[src/rtl/mem_read_streamer.sv]
`default_nettype none
// ============================================================================
// Module   : mem_read_streamer
// Brief    : Burst read master for pseudo_dual_port_memory. Issues credit-limited
//            reads and replays the fixed-latency returns as a valid/ready stream.
// Revision : 1.0 - initial release
// ============================================================================
module mem_read_streamer #(
   parameter int DATA_WIDTH = 32,
   parameter int ADDR_WIDTH = 4,
   parameter int DATA_LAT   = 2,
   parameter int BUF_DEPTH  = 4
) (
   input  logic                  clk,
   input  logic                  rst,
   input  logic                  cmd_valid,
   output logic                  cmd_ready,
   input  logic [ADDR_WIDTH-1:0] cmd_base,
   input  logic [ADDR_WIDTH:0]   cmd_len,
   output logic [ADDR_WIDTH-1:0] r_addr,
   output logic                  r_avalid,
   input  logic                  r_dvalid,
   input  logic [DATA_WIDTH-1:0] r_data,
   output logic                  out_valid,
   input  logic                  out_ready,
   output logic [DATA_WIDTH-1:0] out_data,
   output logic                  out_last,
   output logic                  busy
);

   localparam int c_cnt_w = $clog2(BUF_DEPTH + 1);
   localparam int c_ptr_w = $clog2(BUF_DEPTH);
   localparam logic [c_cnt_w:0]    c_depth_sum = (c_cnt_w + 1)'(BUF_DEPTH);
   localparam logic [c_cnt_w-1:0]  c_depth_cnt = c_cnt_w'(BUF_DEPTH);
   localparam logic [c_ptr_w-1:0]  c_last_ptr  = c_ptr_w'(BUF_DEPTH - 1);
   localparam logic [ADDR_WIDTH:0] c_len_one   = (ADDR_WIDTH + 1)'(1);

   generate
      if ((BUF_DEPTH < DATA_LAT + 2) || (DATA_LAT < 1)) begin : g_bad_params
         $error("mem_read_streamer: need DATA_LAT >= 1 and BUF_DEPTH >= DATA_LAT+2");
      end
   endgenerate

   typedef enum logic [1:0] {
      S_IDLE  = 2'd0,
      S_ISSUE = 2'd1,
      S_DRAIN = 2'd2
   } state_t;

   state_t                  r_state;
   logic                    r_cmd_ready;
   logic                    r_busy;
   logic [ADDR_WIDTH-1:0]   r_addr_q;
   logic [ADDR_WIDTH:0]     r_len_q;
   logic [ADDR_WIDTH:0]     r_rem_q;
   logic [ADDR_WIDTH:0]     r_out_cnt;
   logic [c_cnt_w-1:0]      r_inflight;
   logic [c_cnt_w-1:0]      r_count;
   logic [c_ptr_w-1:0]      r_wr_ptr;
   logic [c_ptr_w-1:0]      r_rd_ptr;
   logic [DATA_WIDTH-1:0]   r_buf [BUF_DEPTH];

   logic w_credit_ok;
   logic w_issue;
   logic w_pop;
   logic w_last_hs;

   // Credit is everything requested but not yet popped; same-cycle pops do not count.
   assign w_credit_ok = ({1'b0, r_inflight} + {1'b0, r_count}) < c_depth_sum;
   assign w_issue     = (r_state == S_ISSUE) && w_credit_ok;
   assign w_pop       = out_valid && out_ready;
   assign w_last_hs   = w_pop && out_last;

   assign cmd_ready = r_cmd_ready;
   assign busy      = r_busy;
   assign r_avalid  = w_issue;
   assign r_addr    = r_addr_q;
   assign out_valid = (r_count != '0);
   assign out_data  = r_buf[r_rd_ptr];
   assign out_last  = out_valid && (r_out_cnt == (r_len_q - c_len_one));

   always_ff @(posedge clk) begin
      if (rst) begin
         r_state     <= S_IDLE;
         r_cmd_ready <= 1'b1;
         r_busy      <= 1'b0;
         r_addr_q    <= '0;
         r_len_q     <= '0;
         r_rem_q     <= '0;
         r_out_cnt   <= '0;
      end else begin
         if (w_pop) begin
            r_out_cnt <= r_out_cnt + 1'b1;
         end
         case (r_state)
            S_IDLE: begin
               if (cmd_valid && (cmd_len != '0)) begin
                  r_addr_q    <= cmd_base;
                  r_len_q     <= cmd_len;
                  r_rem_q     <= cmd_len;
                  r_out_cnt   <= '0;
                  r_state     <= S_ISSUE;
                  r_cmd_ready <= 1'b0;
                  r_busy      <= 1'b1;
               end
            end
            S_ISSUE: begin
               if (w_issue) begin
                  r_addr_q <= r_addr_q + 1'b1;
                  r_rem_q  <= r_rem_q - 1'b1;
                  if (r_rem_q == c_len_one) begin
                     r_state <= S_DRAIN;
                  end
               end
            end
            S_DRAIN: begin
               if (w_last_hs) begin
                  r_state     <= S_IDLE;
                  r_cmd_ready <= 1'b1;
                  r_busy      <= 1'b0;
               end
            end
            default: begin
               r_state     <= S_IDLE;
               r_cmd_ready <= 1'b1;
               r_busy      <= 1'b0;
            end
         endcase
      end
   end

   always_ff @(posedge clk) begin
      if (rst) begin
         r_inflight <= '0;
         r_count    <= '0;
         r_wr_ptr   <= '0;
         r_rd_ptr   <= '0;
      end else begin
         case ({w_issue, r_dvalid})
            2'b10:   r_inflight <= r_inflight + 1'b1;
            2'b01:   r_inflight <= r_inflight - 1'b1;
            default: r_inflight <= r_inflight;
         endcase
         case ({r_dvalid, w_pop})
            2'b10:   r_count <= r_count + 1'b1;
            2'b01:   r_count <= r_count - 1'b1;
            default: r_count <= r_count;
         endcase
         if (r_dvalid) begin
            r_wr_ptr <= (r_wr_ptr == c_last_ptr) ? '0 : r_wr_ptr + 1'b1;
         end
         if (w_pop) begin
            r_rd_ptr <= (r_rd_ptr == c_last_ptr) ? '0 : r_rd_ptr + 1'b1;
         end
      end
   end

   // Returns cannot be refused, so the buffer accepts every r_dvalid.
   always_ff @(posedge clk) begin
      if (r_dvalid) begin
         r_buf[r_wr_ptr] <= r_data;
      end
   end

   a_no_overflow : assert property (@(posedge clk) disable iff (rst)
      !(r_dvalid && (r_count == c_depth_cnt)));

endmodule
`default_nettype wire
[config.mk]
export PLATFORM = asap7
export DESIGN_NAME = mem_read_streamer
export DESIGN_NICKNAME = d
export VERILOG_FILES = /design/src/rtl/mem_read_streamer.sv
export SDC_FILE = /design/constraint.sdc
export NUM_CORES = 1
export LEC_CHECK = 0
export ABC_AREA = 1
export BUFFER_PORTS_ARGS = -buffer_cell BUFx4_ASAP7_75t_R
export CAP_MARGIN = 5
export CORE_UTILIZATION = 59
export CORNER = BC
export DETAILED_ROUTE_END_ITERATION = 16
export PLACE_DENSITY_LB_ADDON = 0.05
export SLEW_MARGIN = 30
export SYNTH_ARGS = -nofsm -noshare
export SYNTH_HDL_FRONTEND = slang
export SYNTH_SLANG_ARGS = --single-unit
[constraint.sdc]
# times in ps, capacitances in fF
create_clock -name clk -period 300 [get_ports clk]
set_input_delay 60 -clock clk [delete_from_list [all_inputs] [get_ports clk]]
set_output_delay 60 -clock clk [all_outputs]
set_load 0.5 [all_outputs]
### After elaboration in Yosys (flattened, before gate mapping)

Memories as Yosys holds them, arrays and structs flattened. A register that Yosys moved wholly into a read port is not among the register bits.
Index checks and enable logic that the tools add are counted.

| storage, ports and cells | value |
|---|---|
| register bits after elaboration | 33 |
| memory bits (writable) | 128 |
| bits of input ports | 46 |
| output and inout port bits | 41 |
| logic and storage cells | 82 |
| memories kept | 1 |

| operators by class | value |
|---|---|
| $add $sub $neg | 11 |
| $lt $le $gt $ge | 1 |
| equal/unequal tests | 14 |
| multiplexer cells | 28 |
| bitwise logic cells | 1 |
| reduce and logical (&&, ||, !) cells | 15 |

Memory list:

| name | words | width | read ports | clocked after memory_dff | wr ports | line | source |
|---|---|---|---|---|---|---|---|
| r_buf | 4 | 32 | 1 | 1 | 1 | 61 | `logic [DATA_WIDTH-1:0] r_buf [BUF_DEPTH];` |

Operators by type and width:

| cell | number |
|---|---|
| 5-bit 2-to-1 mux | 5 |
| 2-bit 2-to-1 mux | 8 |
| 3-bit case mux with 2 select lines | 2 |
| 2-bit == test, second input constant | 5 |
| 5-bit case mux with 2 select lines | 1 |
| 5-bit by 1-bit subtractor with 5-bit output, second input constant | 2 |
| 4-bit 2-to-1 mux | 2 |
| 4-bit case mux with 2 select lines | 1 |
| 3-bit by 1-bit adder with 3-bit output, second input constant | 2 |
| 2-bit by 1-bit == test with 1-bit output, second input constant | 3 |
| 1-bit 2-to-1 mux | 6 |
| 2-bit != test, second input constant | 3 |
| 1-bit case mux with 3 select lines | 2 |
| 2-bit case mux with 3 select lines | 1 |
| 3-bit AND reduction | 2 |
| 2-bit nonzero test | 3 |
| 3-bit by 1-bit subtractor with 3-bit output, second input constant | 2 |
| 5-bit by 1-bit adder with 5-bit output, second input constant | 1 |
| 5-bit by 1-bit == test with 1-bit output, second input constant | 1 |
| 5-bit == test | 1 |
| 1-bit logical AND | 5 |
| 5-bit nonzero test | 1 |
| 2-bit by 1-bit adder with 2-bit output, second input constant | 2 |
| 3-bit by 3-bit adder with 4-bit output | 1 |
| 8 further kinds | 8 |

### Depth between registers and ports, before layout

Gate-level depths: netlist (run 1).

| logic depth | value |
|---|---|
| depth in word-level cells | 6 |
| depth in mapped cells | 12 |
| depth with buffers taken out | 11 |

### Worst setup path after synthesis (run 1)

No wires, ideal clock.

| timing path | value |
|---|---|
| path type | register to register |
| start | register r_state[1] |
| end | register r_inflight[2] |
| setup time | 14.4 ps |
| arrival | 207.1 ps |
| data required time | 285.6 ps |
| path slack | 78.5 ps |
| cell stages (with the launch flop) | 13 |
| path buffers | 1 |
| period minus slack after synthesis | 221.5 ps |
| cell sequence | DFFHQNx1 -> BUFx4f -> INVx3 -> NOR2x2 -> AND3x1 -> NAND2x2 -> AND2x4 -> INVx4 -> FAx1 -> INVx1 -> AND3x1 -> NOR3x1 -> NOR3x1 |

| between the ends | value |
|---|---|
| cells in the longest elaborated chain, start to end | 4 |
| elaborated cells between the ends (all ways) | 6 |
| classes of those cells | eq/ne: 3; mux: 1; reduce/logical: 2 |

Ends and longest elaborated chain:

| element | line | source |
|---|---|---|
| start, declared | 50 | `state_t r_state;` |
| start signal, assigned | 84 | `r_state <= S_IDLE;` |
| start signal, assigned | 102 | `r_state <= S_ISSUE;` |
| start signal, assigned | 112 | `r_state <= S_DRAIN;` |
| 2-bit by 1-bit == test with 1-bit output (*) | 70 | `assign w_issue = (r_state == S_ISSUE) && w_credit_ok;` |
| 1-bit logical AND (*) | 70 |  |
| 2-bit by 1-bit == test with 1-bit output or 2-bit == test (tied branches) | 139 | `case ({w_issue, r_dvalid})` |
| 3-bit case mux with 2 select lines or 2-bit nonzero test (tied branches) | -- |  |
| end signal, assigned | 140 | `2'b10: r_inflight <= r_inflight + 1'b1;` |
| end signal, assigned | 141 | `2'b01: r_inflight <= r_inflight - 1'b1;` |
| end signal, assigned | 142 | `default: r_inflight <= r_inflight;` |
| end, declared | 57 | `logic [c_cnt_w-1:0] r_inflight;` |

Mark *: on every way between the ends. The rest lies on a longest branch, timed or not.
A chain may end at the register's enable or synchronous reset.

==> flow_summary.yaml, run 1 <==
floorplanning:
  dieArea_um2: 250.1
  num_rows: 50
  floorplan.initialDensity: 0.6056
  ios: 87
  coreArea_um2: 185.9
  die_w_um: 15.81
  fp.dieH_um: 15.81
placed_design:
  hpwlAfterDp_um: 1339
  place_area_um2: 122.1
  portBuffers: 86
  place_inst: 1019
  gp_congestion: 0.5465
critical_path:
  crit_path_start_kind: "register"
  required_ps: 240
  crit_path_frequent_cell: "AO21x1"
  worstPathArrival_ps: 231
  slowest_delay_ps: 45
  end_kind: "output pin"
  crit_path_cell_trace: "INVx2 -> BUFx6f -> AO21x1 -> AO21x1 -> NAND2x1 -> BUFx4"
  slowest_stage: "DFFHQNx1"
  crit_path_max_fanout: 64
  path_class: "register to output pin"
timing:
  fin_skew_ps: 3.698
  setup_violations: 0
  hold_viol_final: 0
  slew-limit-headroom: 0.7295
  finalCriticalPeriod_ps: 291.2
  whs_ps: 18.25
  setup_tns_ps: 0
  drv_slew: 0
  post-route-period-util: 0.9708
  max_freq_mhz: 3434
  worst_slew_pin_slew_ps: 86.55
  rsz0062_at_grt: "false"
power_and_ir_drop:
  peakVddDrop_mv: 6.343
  p_leak_nw: 82.53
  power_density_nw_per_um2: 22840
cts:
  cts_tree: "done"
  cts_buffers: 17
  clk_latency_ps: 63
  htree_levels: 4
  root_buffer: "BUFx4"
  cts_max_path_buffers: 2
  clkSlewWorstSetupHoldPaths_ps: 12
  cts_sinks: 163
finish:
  areaGrowthSynthToFinish_pct: 13.96
  final_area_um2: 128.3
  diodes: 0
  final_util: 0.6901
  fin_cells: 1051
  layout.nets: 985
  drive_gt1_frac: 0.3333
  nFillCells: 927
detailed_routing:
  wire_per_inst_um: 1.905
  dr.first_iter.drc_count: 124
  first_pass_iters: 4
  vias: 7491
  ant_nets: 0
  drc: 0
  vias_per_cell: 7.127
  drt-total-wl_um: 2002
yosys:
  yosysTopAreaCellShare: 0.4222
  synth-seq-cells: 163
  synth-seq-area-share: 0.4222
  synth_area_um2: 112.6
  synth_compound_area_frac: 0.2808
  syn_avg_cell_area_um2: 0.1292
  synth_fa_ha_area_frac: 0.002979
  synth_nets: 918
  yosys_warnings: 1
  synthCells: 871
  synth_xor_area_frac: 0.01736
  synth.area.top_cells: "DFFHQNx1, NAND2x1, OA21x2"
  yosys.area_share.simple: 0.2172
  synth_top_cell_by_area: "DFFHQNx1"
  synth_comb_area_leader: "compound AO/OA/AOI/OAI gates"
  yosysUniqueCellTypes: 36
job:
  drv_cap: 0
worst_hold_path:
  min-delay-path-class: "input port to register"
grt:
  overflow: 0
  grt_pass1_wl_um: 3288
  grtUsageTotal: 0.09944
  grt_max_degree: 65
  grt_pass1_vias: 7269
outcome:
  status: "finished clean"
metal layers:
layer | wire (µm) | vias up | global-route usage | share of wire
M7 | 0 | - | 0 | 0
M6 | 0 | 0 | 0 | 0
M5 | 59 | 0 | 0.02429 | 0.029
M4 | 164 | 65 | 0.03244 | 0.082
M3 | 1014 | 346 | 0.2092 | 0.51
M2 | 763 | 4079 | 0.2167 | 0.38
M1 | - | 3001 | - | -
metrics by stage:
stage               setup slack [ps]  power [mW]
global route                  0.6611       3.005
floorplan                      78.50       1.916
global placement               64.18       2.072
finish                         8.774       2.930
CTS                            5.716       2.938
detailed placement             60.24       2.087
state kept, by name (all words and copies together) (netlist names), 2 cells and up, named ones only:
register and cells:
r_rd_ptr 2, r_state 2, r_rem_q 5, r_wr_ptr 2, r_count 3, r_len_q 5
r_inflight 3, r_buf 128, r_addr 4, r_out_cnt 5
power by group:
| group | internal [mW] | switching [mW] | total [mW] |
|---|---|---|---|
| clock | 0.534 | 0.332 | 0.865 |
| combinational | 0.479 | 0.337 | 0.817 |
| sequential | 1.11 | 0.137 | 1.25 |
synthesized netlist by cell type (all sizes together):
cell / instances
AND3: 11
AOI221: 1
XOR2: 8
AOI21: 18
AND2: 14
XNOR2: 4
AO21: 144
NAND2: 189
MAJ: 1
NAND3: 4
NOR3: 2
OR3: 1
AND5: 1
OR4: 1
OA21: 137
OAI21: 20
NOR2: 42
INV: 51
BUF: 54
AO22: 3
DFFHQN: 163
FA: 1
OR5: 1
final cells by class:
cell class,instances,area [µm²],share of cell area
repair buffers,102,10.64,0.08296
well taps,100,2.916,0.02273
flip-flops and latches,163,47.55,0.3706
multi-input cells,603,58.58,0.4566
clock buffers,26,5.570,0.04341
clock inverters,6,0.5686,0.004432
inverters,51,2.464,0.01921
cell usage in the layout, fill, tap and decap left out, types with 2 or more instances in the layout:
cell type  instances
AO21x1           144
AOI21x1           18
BUFx4f             3
NOR2x1            40
INVx4              2
NAND2x2            8
NAND2x1          181
BUFx24             3
AND2x2            11
XNOR2x2            3
BUFx4             87
INVx3              3
AND2x4             3
INVx5              4
AND3x1            11
INVx1             43
NAND3x1            3
BUFx3              8
BUFx12             2
AO22x1             3
DFFHQNx1         162
INVx2              4
BUFx10            16
NOR2x2             2
BUFx6f             8
XOR2x2             7
NOR3x1             2
OA21x2           137
OAI21x1           20
worst paths after layout:
kind | from | end | slack, ps | cells past startpoint
worst max register to register | r_state[1] | r_inflight[2] | 56 | 11
worst min-delay path | cmd_len[1] | r_len_q[1] | 18 | 3
worst min register to register | r_len_q[3] | r_len_q[3] | 41 | 1
worst max-delay path | register | out_data[31] | 9 | 6
cell families (layout without fill, tap and decap cells):
group,after synthesis,in the layout
adders and majority gates,2,2
buffers and inverters,105,185
and+or+nand+nor,266,266
AOI/OAI and AO/OA,323,323
xor gates and xnor gates,12,12
DFF,163,163
critical path: cells and delay by family, from the launching register on:
family | cells | cell delay, ps
compound gates | 2 | 45
flops | 1 | 45
simple gates | 1 | 10
buf+inv | 3 | 54
what timing repair did:
action                                  CTS  global route
hold buffers                              0             0
resized for setup                         0             1
endpoints found under the setup margin    0             1
setup buffers                             0             0
endpoints found under the hold margin     0             0
(Power assumes the default switching activity.)
==> run 2, diff against run 1 <==
CORE_UTILIZATION = 54   (was 59)
clock period = 250 ps   (was 300 ps; I/O delays follow)
==> run 2 against run 1 <==
Against the previous run:
- the flow now finishes with violations (negative setup slack)
- first-iteration DRC count increased by 4.0%
- routed wire length increased by 10%
- register-to-register slack got worse by 25 ps
- critical endpoint is now out_data[5]
- highest routed layer unchanged
==> flow_summary.yaml, run 2 (synthesis gave the netlist of run 1 again) <==
grt:
  grt_pass1_wl_um: 3547
  grtUsageTotal: 0.1019
  grt_max_degree: 35
  overflow: 0
  grt_pass1_vias: 7278
detailed_routing:
  dr.first_iter.drc_count: 129
  ant_nets: 0
  first_pass_iters: 3
  vias_per_cell: 7.002
  vias: 7723
  wire_per_inst_um: 1.999
  drc: 0
  drt-total-wl_um: 2205
power_and_ir_drop:
  peakVddDrop_mv: 9.402
  power_mw: 3.698
  p_leak_nw: 91.19
  power_density_nw_per_um2: 27180
finish:
  layout_common_cells: "NAND2x1, DFFHQNx1, AO21x1"
  layout.nets: 1031
  areaGrowthSynthToFinish_pct: 20.85
  final_common_cell: "NAND2x1"
  diodes: 0
  largest_reg_flops: 128
  fin_cells: 1103
  drive_gt1_frac: 0.3691
  top_register: "r_buf"
timing:
  setup_violations: 33
  finalCriticalPeriod_ps: 264.5
  drv_slew: 0
  fin_skew_ps: 4.290
  worst_slew_pin_slew_ps: 78.59
  hold_viol_final: 0
  rsz0062_at_grt: "true"
  post-route-period-util: 1.058
  fin_ws_ps: -14.54
  slew-limit-headroom: 0.7544
  max_freq_mhz: 3780
  setup_tns_ps: -407.7
  whs_ps: 7.968
critical_path:
  slowest_delay_ps: 52
  crit_path_cell_trace: "BUFx6f -> BUFx6f -> AO21x1 -> AO21x1 -> NAND2x1 -> BUFx4"
  worstPathArrival_ps: 215
  crit_path_max_fanout: 8
  cp_top_family: "buffers and inverters"
  slowest_stage: "DFFHQNx2"
  path_class: "register to output pin"
  end_kind: "output pin"
  required_ps: 200
  critPathBufInv: 3
  crit_path_start_kind: "register"
cts:
  cts_buffers: 17
  root_buffer: "BUFx4"
  cts_max_path_buffers: 2
  cts_sinks: 163
  htree_levels: 4
  clkSlewWorstSetupHoldPaths_ps: 14
  cts_tree: "done"
  hold_buffers: 0
  clk_latency_ps: 63
placed_design:
  portBuffers: 86
  hpwlAfterDp_um: 1369
  place_inst: 1031
  gp_congestion: 0.5410
floorplanning:
  dieArea_um2: 270.2
  floorplan.initialDensity: 0.5477
  fp.dieH_um: 16.44
  coreArea_um2: 205.5
  die_w_um: 16.44
  ios: 87
  num_rows: 53
worst_hold_path:
  min-delay-path-class: "input port to register"
outcome:
  violations: "negative setup slack"
  status: "finished with violations"
job:
  drv_cap: 0
## run 2: cell count changes in the layout (fill, tap and decap cells not counted), moves of 6 or more
| cell | previous run | this run |
|---|---|---|
| BUFx6f | 8 | 18 |
| BUFx12f | 0 | 6 |
| BUFx4 | 87 | 63 |
| BUFx3 | 8 | 31 |
| BUFx4f | 3 | 30 |
## run 2: area by class of cell
type | instances | area, µm²
Clock buffer | 25 | 5.861
Clock inverter | 7 | 1.385
Fill cell | 1044 | 69.50
Inverter | 51 | 2.493
Multi-Input combinational cell | 603 | 58.58
Sequential cell | 163 | 47.62
Tap cell | 106 | 3.091
Timing Repair Buffer | 148 | 17.01
## run 2: routing by layer
metal | wire length, µm | share of wire | track usage | vias to the layer above
M7 | 0 | 0 | 0 | -
M6 | 0 | 0 | 0 | 0
M5 | 63 | 0.029 | 0.02773 | 0
M4 | 161 | 0.073 | 0.02481 | 65
M3 | 1099 | 0.50 | 0.2050 | 365
M2 | 880 | 0.40 | 0.2392 | 4199
M1 | - | - | - | 3094
## run 2: tightest hold or removal path, cell delays in order
cell and delay, ps:
BUFx4 16, INVx1 9, AOI21x1 8
## run 2: worst paths after layout
| kind | startpoint | end | slack (ps) | depth (start not counted) |
|---|---|---|---|---|
| worst max-delay path | register | out_data[5] | -15 | 6 |
| worst min-delay path | cmd_len[2] | r_len_q[2] | 8 | 3 |
| worst max register to register | r_count[1] | r_inflight[2] | 31 | 10 |
| worst min register to register | r_len_q[3] | r_len_q[3] | 42 | 1 |
## run 2: report_power, final
part           internal [mW]  switching [mW]
Combinational          0.649           0.443
Clock                  0.690           0.422
Sequential              1.33           0.159
## run 2: stage by stage
step             util  area [µm²]  setup WS, ps
2_1_floorplan       -       112.6         28.50
3_3_place_gp   0.5985       123.0         29.05
3_5_place_dp   0.5985       123.0         27.42
4_1_cts        0.6559       134.8        -17.36
5_1_grt        0.6619       136.0        -23.07
6_report       0.6619       136.0        -14.54
## run 2: what timing repair did
item / 4_1_cts / 5_1_grt
gates cloned: 8 / 1
resized for setup: 52 / 17
endpoints found under the setup margin: 34 / 34
pin swaps: 22 / 23
setup buffers: 23 / 8
==> run 3, diff against run 2 <==
HOLD_SLACK_MARGIN = 10.0   (was default)
==> run 3 against run 2 <==
Against the previous run:
- the run still ends with negative setup slack unresolved
- first-iteration DRC count increased by 2.3%
- non-clock buffer count up 38
- clock power barely moved
- hold slack gained 10 ps
- sequential cell count is the same
- critical path depth unchanged
- global-route usage is 0.057 points higher
- cell area rose by 2.0%
- final cell count is 3.4% higher
- total power rose by 0.37%
- combinational power about the same
- setup slack worse by 0.21 ps
- critical path type unchanged
- critical endpoint is now out_data[30]
- largest cell class unchanged
==> flow_summary.yaml, run 3 (synthesis gave the netlist of run 1 again) <==
detailed_routing:
  wire_per_inst_um: 1.941
  vias: 7889
  wl_m2_um: 884
  vias_per_cell: 6.914
  dr.first_iter.drc_count: 132
  m4_length_um: 161
  ant_nets: 0
  dr_wl_m3_um: 1111
  first_pass_iters: 3
  drt-total-wl_um: 2215
  drc: 0
timing:
  post-route-period-util: 1.059
  whs_ps: 18.19
  hold_viol_final: 0
  fin_skew_ps: 3.854
  rsz0062_at_grt: "true"
  slew-limit-headroom: 0.7553
  max_freq_mhz: 3777
  drv_slew: 0
  worst_slew_pin_slew_ps: 78.29
  finalCriticalPeriod_ps: 264.7
  fin_ws_ps: -14.75
  setup_violations: 33
placed_design:
  gp_congestion: 0.5410
  portBuffers: 86
  place_inst: 1031
  pre_cts_slack_ps: 27.42
  hpwlAfterDp_um: 1369
floorplanning:
  fp.dieH_um: 16.44
  coreArea_um2: 205.5
  ios: 87
  num_rows: 53
  die_w_um: 16.44
  floorplan.initialDensity: 0.5477
  dieArea_um2: 270.2
power_and_ir_drop:
  p_leak_nw: 92.83
  peakVddDrop_mv: 9.402
  power_mw: 3.711
  power_density_nw_per_um2: 26740
cts:
  clk_latency_ps: 63
  cts_max_path_buffers: 2
  htree_levels: 4
  cts_buffers: 17
  cts_tree: "done"
  root_buffer: "BUFx4"
  clkSlewWorstSetupHoldPaths_ps: 13
  cts_sinks: 163
finish:
  diodes: 0
  register_area_um2: 47.62
  nFillCells: 1045
  fin_cells: 1141
  largest_reg_flops: 128
  drive_gt1_frac: 0.3923
  final_util: 0.6753
  top_register: "r_buf"
  layout.nets: 1069
  areaGrowthSynthToFinish_pct: 23.31
  final_common_cell: "NAND2x1"
  multiInputGateArea_um2: 58.58
  layout_common_cells: "NAND2x1, DFFHQNx1, AO21x1"
grt:
  grt_pass1_vias: 7463
  grtUsageTotal: 0.1024
  grt_max_degree: 35
  overflow: 0
  grt_pass1_wl_um: 3583
critical_path:
  crit_path_start_kind: "register"
  required_ps: 200
  worstPathArrival_ps: 215
  crit_path_max_fanout: 8
  path_class: "register to output pin"
  end_kind: "output pin"
outcome:
  status: "finished with violations"
  violations: "negative setup slack"
job:
  drv_cap: 0
worst_hold_path:
  min-delay-path-class: "input port to register"
[run 3: per-layer routing]
layer  part of all wire  GRT usage  vias up
M7                    0          0        -
M6                    0          0        0
M5                0.026    0.02620        0
M4                0.073    0.02466       72
M3                 0.50     0.2087      362
M2                 0.40     0.2392     4285
M1                    -          -     3170
[run 3: path summary, 6_finish.rpt]
check | startpoint | end | slack, ps | depth (start not counted)
max | register | out_data[30] | -15 | 6
min | r_dvalid | r_wr_ptr[0] | 18 | 3
max reg2reg | r_count[1] | r_inflight[2] | 31 | 10
min reg2reg | r_len_q[3] | r_len_q[3] | 41 | 1
[run 3: final cells by class]
type / count / share of cell area
Clock inverter: 7 / 0.009978
Timing Repair Buffer: 186 / 0.1425
Tap cell: 106 / 0.02227
Clock buffer: 25 / 0.04222
Multi-Input combinational cell: 603 / 0.4220
Inverter: 51 / 0.01796
Sequential cell: 163 / 0.3430
[run 3: repair_timing]
action                     CTS  global route
setup endpoints to repair   34            34
hold endpoints to repair   131             5
pin swaps                   22            24
hold buffers                36             2
gates cloned                 8             1
resized for setup           52            17
setup buffers               23             8
[run 3: worst max-delay path, stage by stage, from the launching register on]
cell	delay, ps
DFFHQNx2	52
BUFx6f	22
BUFx16f	17
AO21x1	16
AO21x1	17
NAND2x1	11
BUFx4f	13
[run 3: report_power, final]
group	internal, mW	switching (mW)
combinational	0.659	0.447
clock	0.690	0.422
sequential	1.33	0.159
[run 3: stage by stage]
stage,TNS (ps),cell area [µm²]
3_3_place_gp,0,123.0
5_1_grt,-683.1,138.8
6_report,-409.7,138.8
3_5_place_dp,0,123.0
4_1_cts,-495.7,137.4
2_1_floorplan,0,112.6
